$ cat src/rtl/seq_ctrl_pkg.sv
// Shared types and helpers for the serial stream sequencer.
package seq_ctrl_pkg;

  localparam int unsigned DEF_WIDTH = 64;
  localparam int unsigned DEF_CNT_W = 7;

  typedef enum logic [2:0] {
    ST_IDLE   = 3'd0,
    ST_INIT   = 3'd1,
    ST_STREAM = 3'd2,
    ST_DRAIN  = 3'd3,
    ST_DONE   = 3'd4
  } state_e;

  // Zero or an over-long request means a full-width run.
  function automatic int unsigned effective_len(input int unsigned len, input int unsigned width);
    return ((len == 32'd0) || (len > width)) ? width : len;
  endfunction

endpackage

$ cat src/rtl/serial_stream_sequencer.sv
// Streams a latched pattern MSB-first into a serial detector and tallies
// the detector's responses (hit count, first hit position).
module serial_stream_sequencer
  import seq_ctrl_pkg::*;
#(
  parameter int unsigned WIDTH = DEF_WIDTH,
  parameter int unsigned CNT_W = DEF_CNT_W
) (
  input  logic             clk,
  input  logic             rst,
  input  logic             start,
  input  logic [WIDTH-1:0] pattern,
  input  logic [CNT_W-1:0] len,
  output logic             det_x,
  output logic             det_rst,
  input  logic             det_y,
  output logic             busy,
  output logic             done,
  output logic [CNT_W-1:0] hit_count,
  output logic [CNT_W-1:0] first_hit_idx,
  output logic             first_hit_valid
);

  // Remaining counter must hold WIDTH itself, independent of CNT_W.
  localparam int unsigned REM_W = $clog2(WIDTH + 1);
  localparam logic [CNT_W-1:0] CNT_MAX = {CNT_W{1'b1}};

  state_e           state_q, state_d;
  logic [WIDTH-1:0] shreg_q, shreg_d;
  logic [REM_W-1:0] rem_q, rem_d;
  logic [CNT_W-1:0] idx_q, idx_d;
  logic [CNT_W-1:0] idx_dly_q;
  logic             issued_q;
  logic             clear_c;

  // Next-state, datapath next values and run-accept strobe.
  always_comb begin
    state_d = state_q;
    shreg_d = shreg_q;
    rem_d   = rem_q;
    idx_d   = idx_q;
    clear_c = 1'b0;
    case (state_q)
      ST_IDLE: begin
        if (start) begin
          state_d = ST_INIT;
          shreg_d = pattern;
          rem_d   = REM_W'(effective_len(32'(len), WIDTH));
          idx_d   = '0;
          clear_c = 1'b1;
        end
      end
      ST_INIT:   state_d = ST_STREAM;
      ST_STREAM: begin
        shreg_d = {shreg_q[WIDTH-2:0], 1'b0};
        rem_d   = rem_q - REM_W'(1);
        idx_d   = idx_q + CNT_W'(1);
        if (rem_q == REM_W'(1)) state_d = ST_DRAIN;
      end
      ST_DRAIN:  state_d = ST_DONE;
      ST_DONE:   state_d = ST_IDLE;
      default:   state_d = ST_IDLE;
    endcase
  end

  // Detector is held in reset with the block and for the INIT cycle.
  assign det_rst = ~rst | (state_q == ST_INIT);

  always_ff @(posedge clk or negedge rst) begin
    if (!rst) begin
      state_q   <= ST_IDLE;
      shreg_q   <= '0;
      rem_q     <= '0;
      idx_q     <= '0;
      idx_dly_q <= '0;
      issued_q  <= 1'b0;
      det_x     <= 1'b0;
      busy      <= 1'b0;
      done      <= 1'b0;
    end else begin
      state_q   <= state_d;
      shreg_q   <= shreg_d;
      rem_q     <= rem_d;
      idx_q     <= idx_d;
      idx_dly_q <= idx_q;
      issued_q  <= (state_q == ST_STREAM);
      det_x     <= (state_d == ST_STREAM) ? shreg_d[WIDTH-1] : 1'b0;
      busy      <= (state_d != ST_IDLE);
      done      <= (state_d == ST_DONE);
    end
  end

  // det_y answers the bit issued one cycle earlier, so qualify with the delayed flag.
  always_ff @(posedge clk or negedge rst) begin
    if (!rst) begin
      hit_count       <= '0;
      first_hit_idx   <= '0;
      first_hit_valid <= 1'b0;
    end else if (clear_c) begin
      hit_count       <= '0;
      first_hit_idx   <= '0;
      first_hit_valid <= 1'b0;
    end else if (issued_q && det_y) begin
      if (hit_count != CNT_MAX) hit_count <= hit_count + CNT_W'(1);
      if (!first_hit_valid) begin
        first_hit_valid <= 1'b1;
        first_hit_idx   <= idx_dly_q;
      end
    end
  end

endmodule

$ cat config.mk
export PLATFORM = ihp-sg13g2
export DESIGN_NAME = serial_stream_sequencer
export DESIGN_NICKNAME = d
export VERILOG_FILES = /design/src/rtl/seq_ctrl_pkg.sv /design/src/rtl/serial_stream_sequencer.sv
export SDC_FILE = /design/constraint.sdc
export NUM_CORES = 1
export LEC_CHECK = 0
export BUFFER_PORTS_ARGS = -buffer_cell sg13g2_buf_2
export CAP_MARGIN = 30
export CORE_UTILIZATION = 55
export CTS_CLUSTER_SIZE = 5
export DETAILED_ROUTE_END_ITERATION = 7
export GPL_ROUTABILITY_DRIVEN = 0
export PLACE_DENSITY = 0.9
export RECOVER_POWER = 25
export SETUP_SLACK_MARGIN = 0.4
export SLEW_MARGIN = 5
export SYNTH_ARGS = -nofsm -noshare
export SYNTH_HDL_FRONTEND = slang
export SYNTH_SLANG_ARGS = --single-unit
export TNS_END_PERCENT = 30
$ cat constraint.sdc
create_clock -name clk -period 1.4 [get_ports clk]
set_input_delay 0.14 -clock clk [delete_from_list [all_inputs] [get_ports clk]]
set_output_delay 0.14 -clock clk [all_outputs]
set_load 0.02 [all_outputs]
==> Word-level counts from Yosys, hierarchy flattened <==
Cells that the tools add are included.
{ "totals": {"out_inout_bits": 19, "latch_bits": 0, "memories": 0, "rom_bits": 0, "inputBits": 75, "register_bits": 107, "mem_bits_rw": 0} }
{ "op_classes": {"div": 0, "eq_ne": 9, "mux": 21, "shift": 0, "reduce_logical": 11, "order_cmp": 1, "bitwise": 2, "multipliers": 0, "addsub": 3} }
{ "op_table": {"columns": ["operator", "count"], "rows": [
  ["$pmux 64 s2", 1],
  ["$mux 64", 1],
  ["$mux 7", 9],
  ["$pmux 7 s2", 2],
  ["$add 7x1->7 const B", 2],
  ["$pmux 3 s4", 1],
  ["$eq 3x2->1 const B", 3],
  ["$eq 7x1->1 const B", 1],
  ["$gt 7x7->1 const B", 1],
  ["$logic_not 7->1", 1],
  ["$ne 7x7->1 const B", 1],
  ["$sub 7x1->7 const B", 1],
  ["$mux 3", 2],
  ["$reduce_and 2->1", 3],
  ["$reduce_bool 2->1", 3],
  ["$mux 1", 5],
  ["$eq 3x1->1 const B", 1],
  ["$eq 3x3->1 const B", 1],
  ["$logic_not 3->1", 1],
  ["$reduce_bool 3->1", 1],
  ["$ne 2x1->1 const B", 1],
  ["$ne 2x2->1 const B", 1],
  ["$logic_and 1x1->1", 1],
  ["$logic_or 1x1->1", 1],
  ["other kinds (2)", 2]
]} }

==> Depth between registers and ports, before layout <==
Gate-level depths: netlist of the first run.
{ "logic_depth": {"depth_word": 5, "depth_mapped": 6, "mapped_depth_nobuf": 4} }

==> Worst setup path after synthesis of the first run <==
No wires, ideal clock.
{ "synth_path": {"path_type": "register -> register", "start": "register done (netlist name)", "end": "register rem_q[6]", "required_ps": 1262, "path_stages_with_launch": 5, "slack_ps": 337, "n_path_buf": 0, "arrival_ps": 925, "period_less_slack_ps": 1063, "setup_ps": 138, "path_cell_list": "dfrbpq_1 > nor2_2 > nand4_1 > or4_1 > a221oi_1"} }
{ "synth_rtl": {"columns": ["element", "line", "source"], "rows": [
  ["end signal: assignment", "serial_stream_sequencer.sv:83", "rem_q <= rem_d;"],
  ["end: declaration", "serial_stream_sequencer.sv:30", "logic [REM_W-1:0] rem_q, rem_d;"]
]} }

==> Final worst setup path of the first run <==
{ "layout_path": {"start": "register state_q[0]", "end": "register shreg_q[43]"} }
{ "layout_between": {"elab_chain_cells": 3} }
{ "layout_lines": {"columns": ["element", "line", "source"], "rows": [
  ["start: declaration", "serial_stream_sequencer.sv:28", "state_e state_q, state_d;"],
  ["start signal: assignment", "serial_stream_sequencer.sv:81", "state_q <= state_d;"],
  ["$eq 3x2->1 or $logic_not 3->1 (tied branches)", "serial_stream_sequencer.sv:43", "case (state_q)"],
  ["$reduce_bool 2->1 (no line) or $ne 2x2->1 (tied branches)", null, null],
  ["$reduce_and 2->1 (no line)", null, null],
  ["end signal: assignment", "serial_stream_sequencer.sv:82", "shreg_q <= shreg_d;"],
  ["end: declaration", "serial_stream_sequencer.sv:29", "logic [WIDTH-1:0] shreg_q, shreg_d;"]
]} }
Parallel ways exist; a longest one is shown, timed or not.
A chain may end at the register's enable or synchronous reset.

==> results_dict.tcl, run 1 <==
set metrics [dict create \
    status "finished, violations left" \
    violations "fanout limit" \
    cts_buffers 17 \
    initial_core_util_pct 56.16 \
    synth_ff_type "dfrbpq_1" \
    first_pass_iters 4 \
    syn2layout_area_growth_pct 40.69 \
    syn_area_um2 8315 \
    p_int_uw 8480 \
    htreeDepth 4 \
    pwr-share-comb_pct 31.7 \
    ir_worst_vdd_mv 15.72 \
    ant_nets 0 \
    clk-insertion-delay-late_ns 0.34 \
    final_cells 726 \
    relSlewSlack_pct 90.33 \
    drt_iter0_drc 434 \
    grt_use_total_pct 10.23 \
    synth_nets 541 \
    cts_tree "done" \
    vias_per_cell 6.351 \
    tap_cells 0 \
    port_buffers 93 \
    reg2reg_slack_ns 0.29 \
    place.detailed.instances 590 \
    finish.instance_area_um2 11700 \
    tns_ns 0 \
    worst_hold_slack_ns 0.01451 \
    dpl-instance-area_um2 9404 \
    num_antenna_cells 0 \
    syn-instance-count 466 \
    seq_area_frac_synth_pct 62.47 \
    post-route-period-util_pct 79.63 \
    dp_hpwl_um 11770 \
    die_area_um2 24950 \
    ys_types 28 \
    die_h_um 158.0 \
    cap_violations 0 \
    yosysWarnings 1 \
    cp-start-kind "flop" \
    ios 94 \
    drv_fanout 1 \
    antenna_found_initial 0 \
    rows 32 \
    grt_setup_unrepaired "true" \
    netlist.area_leader.share_pct 62.47 \
    hold_depth 3 \
    power_per_cell_area_nw_per_um2 987.8 \
    skew_ns 0.007029 \
    critPathRequiredTime_ns 1.61 \
    r2r_start "state_q[0]" \
    cts_buffer_depth 2 \
    cts_root_buf "buf_4" \
    yosys-top-cells-area "dfrbpq_1 (62%), a22oi_1 (8.6%), o21ai_1 (8.1%), inv_1 (4.7%), nand2_1 (2.5%)" \
    endpoint_kind "flop" \
    grt_overflow_total 0 \
    wl_per_cell_um 27.70 \
    switching_share_pct 26.61 \
    r2r-end "shreg_q[43]" \
    slew_viol_final 0 \
    vias 4611 \
    p_total_uw 11560 \
    grt_pass1_wl_um 28990 \
    synth_top_cell_by_area "dfrbpq_1" \
    clk_pin_slew_ns 0.04 \
    layout.nets 788 \
    fmax_ghz 0.8970 \
    p_switching_uw 3076 \
    p_leak_uw 0.3138 \
    clock_sinks 106 \
    fin_crit_ns 1.115 \
    ys_ff_latch 106 \
    path_max_fanout 8 \
    path_class "reg -> reg" \
    holdCritStartpoint "len[0]" \
    tightest_slew_ns 0.2424 \
    drive_gt1_share_pct 21.90 \
    grt_start_max_net_pins 17 \
    drc_errors 0 \
    hold_class "in -> reg" \
    core_um2 14810 \
    routed_wl_um 20110 \
    ff2ff_path_depth 6 \
    hold_viol_final 0 \
    die_w_um 158.0 \
    setup-violations-final 0 \
    final_cell_mix "dfrbpq_1 (103), buf_2 (103), inv_1 (77)" \
    holdPathEnd "rem_q[0]" \
    seqPwrFrac_pct 53.8 \
    clkPwrFrac_pct 14.5 \
    grt_pass1_vias 4402 \
    crit_arrival_ns 1.32 \
    postSynthAreaPerCell_um2 17.84 \
]
[how the worst max path moves through the flow]
stage | startpoint | to | slack [ns] | depth (start not counted)
floorplan | done | rem_q[6] | 0.37 | 4
global placement | start | shreg_q[22] | 0.26 | 7
detailed placement | state_q[0] | shreg_q[20] | 0.16 | 6
CTS | state_q[0] | det_rst | 0.34 | 3
global route | state_q[0] | shreg_q[43] | 0.24 | 6
finish | state_q[0] | shreg_q[43] | 0.29 | 6
[cells in the mapped netlist (all sizes together) (2+ instances only)]
cell,n
xnor2,2
nand4,6
a22oi,66
dfrbpq,106
mux2,2
a221oi,4
a21o,3
o21ai,74
nor2,22
nand2,29
nand3,8
and3,2
buf,25
or2,2
nor4,4
inv,72
a21oi,15
nor3,12
nand2b,6
[state kept, by name, indices dropped and copies added (netlist names)]
register	cells
shreg_q	64
first_hit_idx	7
hit_count	7
idx_dly_q	7
idx_q	7
rem_q	7
state_q	2
busy	1
det_x	1
done	1
first_hit_valid	1
issued_q	1
[layout make-up]
class | count | area [µm²]
inverters | 72 | 393.7
multi-input cells | 263 | 2582
clock inverters | 6 | 32.66
repair buffers | 253 | 3035
clock buffers | 26 | 457.2
fillers | 494 | 3106
flip-flops and latches | 106 | 5198
[critical path, stage by stage (launching register included)]
cell	delay (ns)
dfrbpq_2	0.21
nor2_2	0.12
nand2_2	0.15
buf_8	0.13
buf_1	0.13
a22oi_1	0.14
o21ai_1	0.10
[power by group through the flow]
stage / logic [µW] / registers, µW / clock network, µW
finish: 3660 / 6220 / 1680
global route: 3960 / 6300 / 1820
CTS: 2740 / 6170 / 1700
detailed placement: 2340 / 6210 / 0
global placement: 2210 / 6160 / 0
floorplan: 1570 / 6120 / 0
[stage by stage]
| stage | worst slack (ns) | util, % |
|---|---|---|
| 6_report | 0.2852 | 79.02 |
| 5_1_grt | 0.2409 | 79.02 |
| 4_1_cts | 0.3356 | 75.76 |
| 3_5_place_dp | 0.1596 | 63.52 |
| 3_3_place_gp | 0.2612 | 63.52 |
| 2_1_floorplan | 0.3697 | - |
[timing repair]
action                                 CTS  global route
endpoints found under the hold margin   66             0
setup endpoints to repair               81            79
hold buffers                            66             0
gates resized for setup                 28            46
setup buffers                           19            19
pin swaps                                3            22
[layer usage]
layer	up-vias	wire (µm)	track usage (%)
Metal4	4	1755	1.251
Metal1	2217	-	-
Metal2	2138	10660	27.17
Metal5	-	8	0
Metal3	252	7684	14.12
[logic make-up (layout without fill, tap and decap cells)]
logic type | count (synthesis) | count (layout) | synth area share, %
DFF | 106 | 106 | 62.47
and+or+nand+nor | 97 | 97 | 10.13
xor gates and xnor gates | 2 | 2 | 0.3492
muxes | 2 | 2 | 0.4365
buffers and inverters | 97 | 357 | 7.137
AOI/OAI and AO/OA | 162 | 162 | 19.48
Power figures use the tool's default switching activity.
==> inputs of run 2 (changes only) <==
ABC_AREA = 1   (was default)
CORE_UTILIZATION = 50   (was 55)
PLACE_DENSITY = 0.86   (was 0.9)
clock period = 0.9 ns   (was 1.4 ns; I/O delays follow)
==> run 2 against run 1 <==
Net effect:
- the flow finishes with violations (hold timing, fanout limit, setup timing)
- non-clock buffer count grew 11
- first-iteration DRC count shrank 8.3%
- synthesized cell count rose by 3.6%
- synthesized area rose by 1.8%
- worst setup slack worse by 0.52 ns
==> results_dict.tcl, run 2 <==
set metrics [dict create \
    status "finished, violations left" \
    violations "hold timing, fanout limit, setup timing" \
    fmax_ghz 0.8798 \
    grt_pass1_wl_um 31570 \
    rows 34 \
    crit_path_frequent_cell "buf_1" \
    ff2ff_path_depth 9 \
    netlist.area_leader.share_pct 61.36 \
    place.detailed.instances 638 \
    final_cell_mix "inv_1 (95), buf_2 (93), dfrbpq_1 (90)" \
    vias 4725 \
    r2r-end "det_x" \
    cts_tree "done" \
    grt_use_total_pct 10.29 \
    critPathMaxStageDelay_ns 0.20 \
    cp-start-kind "flop" \
    core_um2 16660 \
    crit_arrival_ns 1.35 \
    grt_pass1_vias 4625 \
    cts_hold_buf 67 \
    hold_class "in -> reg" \
    tap_cells 0 \
    setup_ws_ns -0.2366 \
    final_cells 754 \
    slew_viol_final 0 \
    hold_depth 3 \
    ys_types 26 \
    drive_gt1_share_pct 28.25 \
    die_area_um2 27260 \
    initial_core_util_pct 50.83 \
    reg2reg_slack_ns -0.24 \
    yosys-top-cells-count "dfrbpq_1 (106), inv_1 (91), o21ai_1 (78)" \
    clock_sinks 106 \
    antenna_found_initial 0 \
    dp_hpwl_um 12940 \
    drc_errors 0 \
    cts_buffers 17 \
    synth_ff_type "dfrbpq_1" \
    first_pass_iters 4 \
    crit_chain "buf_8, nand2b_1, buf_1, buf_1, buf_1, buf_2, o21ai_1, nand3_1, nor2_1" \
    fin_crit_ns 1.137 \
    p_leak_uw 0.3990 \
    seq_area_frac_synth_pct 61.36 \
    critPathRequiredTime_ns 1.11 \
    largest_register "shreg_q" \
    crit_slowest_cell "dfrbpq_2" \
    relSlewSlack_pct 89.91 \
    syn-instance-count 483 \
    worst_hold_slack_ns -0.02599 \
    hold_viol_final 2 \
    power_per_cell_area_nw_per_um2 787.2 \
    ios 94 \
    setup-violations-final 99 \
    cts_buffer_depth 2 \
    postSynthAreaPerCell_um2 17.53 \
    die_h_um 165.1 \
    syn2layout_area_growth_pct 49.76 \
    layout_commonest_cell "inv_1" \
    synth_top_cell_by_area "dfrbpq_1" \
    ant_nets 0 \
    htreeDepth 4 \
    syn_area_um2 8466 \
    largest_reg_flops 64 \
    synth.most_common_cell "dfrbpq_1" \
    cts_root_buf "buf_4" \
    routed_wl_um 20930 \
    clk_pin_slew_ns 0.04 \
    drt_iter0_drc 398 \
    worst-path-buf-inv 5 \
    setup.worst_path.start "done" \
    finish.instance_area_um2 12680 \
    die_w_um 165.1 \
    layout.nets 816 \
    crit_family "buffers and inverters" \
    path_max_fanout 2 \
    ir_worst_vdd_mv 6.705 \
    yosys-top-cells-area "dfrbpq_1 (61%), o21ai_1 (8.4%), a22oi_1 (8.3%), inv_1 (5.9%), nand2_1 (2.4%)" \
    num_antenna_cells 0 \
    holdCritStartpoint "len[0]" \
    endpoint_kind "flop" \
    grt_overflow_total 0 \
    grt_setup_unrepaired "true" \
    clk-insertion-delay-late_ns 0.33 \
    drv_fanout 1 \
    dpl-instance-area_um2 10070 \
    vias_per_cell 6.267 \
    yosysWarnings 1 \
    wl_per_cell_um 27.76 \
    ys_ff_latch 106 \
    port_buffers 93 \
    grt_start_max_net_pins 17 \
    skew_ns 0.003882 \
    post-route-period-util_pct 126.3 \
    tightest_slew_ns 0.2530 \
    tns_ns -9.752 \
    pre_cts_slack_ns -0.1447 \
    holdPathEnd "rem_q[0]" \
    synth_nets 558 \
    cap_violations 0 \
    r2r_start "done" \
    path_class "reg -> reg" \
]
-- run 2: metal layers --
layer	routed length, µm	global-route usage, %	vias to the layer above	part of all wire, %
Metal3	7588	13.25	252	36
Metal5	0	0	-	0
Metal4	1771	1.133	0	8.5
Metal1	-	-	2261	-
Metal2	11570	28.66	2212	55
-- run 2: stage by stage --
stage,util (%),power (µW)
floorplan,-,6628
global placement,60.45,6942
detailed placement,60.45,6973
CTS,74.50,9973
global route,76.12,10280
finish,76.12,9980
-- run 2: worst register-to-register path: cells and delay by family (launching register included) --
kind,cells,stage delay [ns]
buffers and inverters,5,0.40
AND/OR/NAND/NOR,3,0.27
flip-flops,1,0.20
AO/OA/AOI/OAI,1,0.15
-- run 2: logic make-up (layout without fill, tap and decap cells) --
family	after synthesis	in the layout	synth area share, %
xor gates and xnor gates	3	3	0.5145
AOI/OAI and AO/OA	159	159	18.47
DFF	106	106	61.36
and+or+nand+nor	97	97	10.18
buffers and inverters	118	389	9.476
-- run 2: worst max-delay path by stage --
stage / cells past startpoint / end
final: 9 / det_x
after global routing: 4 / det_rst
after CTS: 4 / det_rst
after detailed placement: 8 / shreg_q[11]
after global placement: 8 / shreg_q[10]
after floorplan: 7 / hit_count[3]
-- run 2: area by class of cell --
type                            instances  area, µm²
Sequential cell                       106       5222
Fill cell                             582       3977
Timing Repair Buffer                  264       3894
Multi-Input combinational cell        259       2526
Inverter                               93      547.9
Clock buffer                           26      457.2
Clock inverter                          6      32.66
-- run 2: what timing repair did --
| item | CTS | global route |
|---|---|---|
| gates resized for setup | 77 | 28 |
| endpoints found under the setup margin | 118 | 118 |
| setup buffers | 11 | 6 |
| hold endpoints to repair | 69 | 2 |
| pin swaps | 9 | 19 |
-- run 2: where the power goes --
part	switching (µW)	total, µW	internal (µW)
clock network	1160	2640	1470
logic	384	965	581
registers	67.5	6380	6310
==> inputs of run 3 (changes only) <==
GPL_TIMING_DRIVEN = 0   (was default)
==> run 3 against run 2 <==
Net effect:
- the flow still finishes with violations (hold timing, fanout limit, setup timing)
- die area unchanged
- final area up 2.0%
- final cell count up 0.13%
- critical path depth up 2
- non-clock buffer count up 10
- clock skew up 0.0010 ns
- worst setup slack better by 0.019 ns
- routed wire length up 2.1%
- via count about the same
- critical endpoint is now shreg_q[21]
- largest cell class unchanged
- largest power group unchanged
==> results_dict.tcl, run 3 (synthesis gave the netlist of run 2 again) <==
set metrics [dict create \
    hold_viol_final 2 \
    cts_hold_buf 66 \
    cp-start-kind "flop" \
    drive_gt1_share_pct 30.07 \
    ff2ff_path_depth 11 \
    setup_ws_ns -0.2176 \
    die_area_um2 27260 \
    post-route-period-util_pct 124.2 \
    vias_per_cell 6.260 \
    initial_core_util_pct 50.83 \
    cts_buffers 17 \
    relSlewSlack_pct 90.51 \
    tightest_slew_ns 0.2379 \
    finish.instance_area_um2 12940 \
    place.detailed.instances 622 \
    core_um2 16660 \
    slew_viol_final 0 \
    pre_cts_slack_ns -0.8394 \
    drv_fanout 1 \
    final_cells 755 \
    syn2layout_area_growth_pct 52.83 \
    largest_register "shreg_q" \
    cts_buffer_depth 2 \
    largest_reg_flops 64 \
    htreeDepth 4 \
    violations "hold timing, fanout limit, setup timing" \
    routed_wl_um 21370 \
    wl_metal3_um 7654 \
    cap_violations 0 \
    final_util_pct 77.68 \
    drt_iter0_drc 370 \
    status "finished, violations left" \
    highest_layer "Metal5" \
    power_per_cell_area_nw_per_um2 748.4 \
    final_cell_mix "inv_1 (95), buf_2 (95), dfrbpq_1 (90)" \
    p_total_uw 9683 \
    layout.nets 826 \
    port_buffers 93 \
    rows 34 \
    dr_wl_metal4_um 1544 \
    grt_setup_unrepaired "true" \
    worst_hold_slack_ns -0.02555 \
    grt_use_total_pct 10.53 \
    die_w_um 165.1 \
    hold_depth 3 \
    clock_sinks 106 \
    path_class "reg -> reg" \
    antenna_found_initial 0 \
    crit_arrival_ns 1.31 \
    cts_tree "done" \
    fmax_ghz 0.8948 \
    vias 4726 \
    hold_class "in -> reg" \
    grt_overflow_total 0 \
    ant_nets 0 \
    cts_root_buf "buf_4" \
    tap_cells 0 \
    fin_crit_ns 1.118 \
    grt_pass1_vias 4662 \
    dp_hpwl_um 12720 \
    drc_errors 0 \
    die_h_um 165.1 \
    wl_per_cell_um 28.30 \
    grt_pass1_wl_um 32430 \
    clk-insertion-delay-late_ns 0.34 \
    drt-metal2-wl_um 12150 \
    num_antenna_cells 0 \
    endpoint_kind "flop" \
    p_leak_uw 0.3841 \
    setup-violations-final 97 \
    ir_worst_vdd_mv 6.593 \
    critPathRequiredTime_ns 1.09 \
    ios 94 \
    first_pass_iters 5 \
    dpl-instance-area_um2 9722 \
    grt_start_max_net_pins 17 \
    skew_ns 0.004895 \
    clk_pin_slew_ns 0.04 \
    path_max_fanout 8 \
]
[run 3: cell types whose count changed in the layout (fill, tap and decap cells not counted), sizes merged]
cell | previous run | this run
buf | 223 | 225
dlygate4sd3 | 67 | 66
[run 3: cell type report]
type	instances	area [µm²]
inverter	93	535.2
sequential	106	5222
buffer	25	607.8
fill	584	3718
multi-input combinational	259	2527
clock buffer	17	391.9
timing repair buffer	249	3622
clock inverter	6	32.66
[run 3: path summary, 6_finish.rpt]
check | endpoint | startpoint | slack (ns)
hold reg to reg | idx_dly_q[2] | idx_q[2] | 0.23
max in group asynchronous | idx_dly_q[6] | rst | 0.22
setup / recovery | shreg_q[21] | done | -0.22
hold / removal | rem_q[0] | len[0] | -0.03
setup reg to reg | shreg_q[21] | done | -0.22
min in group asynchronous | shreg_q[35] | rst | 0.23
[run 3: through the flow]
step                      setup TNS [ns]  hold WS [ns]
after floorplan                   -2.948        0.1870
after CTS                         -10.67      -0.04143
after global routing              -19.51      -0.03591
after detailed placement          -66.15        0.2155
after global placement            -89.76        0.2091
final                             -13.92      -0.02555
[run 3: where the power goes]
group | internal, µW | total (µW) | switching, µW
Sequential | 6310 | 6400 | 87.9
Clock | 1360 | 2520 | 1150
Combinational | 450 | 769 | 318
Total | 8120 | 9680 | 1560
[run 3: worst max-delay path: stages, from the launching register on]
cell	delay, ns
dfrbpq_2	0.20
nor2_2	0.05
nand2_2	0.05
buf_8	0.08
inv_8	0.02
nor2_2	0.07
inv_2	0.05
buf_8	0.08
buf_16	0.08
buf_16	0.08
buf_16	0.07
o21ai_1	0.14
[run 3: per-layer routing]
metal | up-vias | GRT usage [%]
Metal5 | - | 0
Metal4 | 2 | 0.6767
Metal3 | 227 | 13.64
Metal2 | 2229 | 29.74
Metal1 | 2268 | -
[run 3: what timing repair did]
item / in CTS / in global routing
pin swaps: 20 / 22
endpoints found under the setup margin: 210 / 152
setup buffers: 30 / 14
cloned: 0 / 0
hold endpoints to repair: 69 / 3
resized for setup: 149 / 53
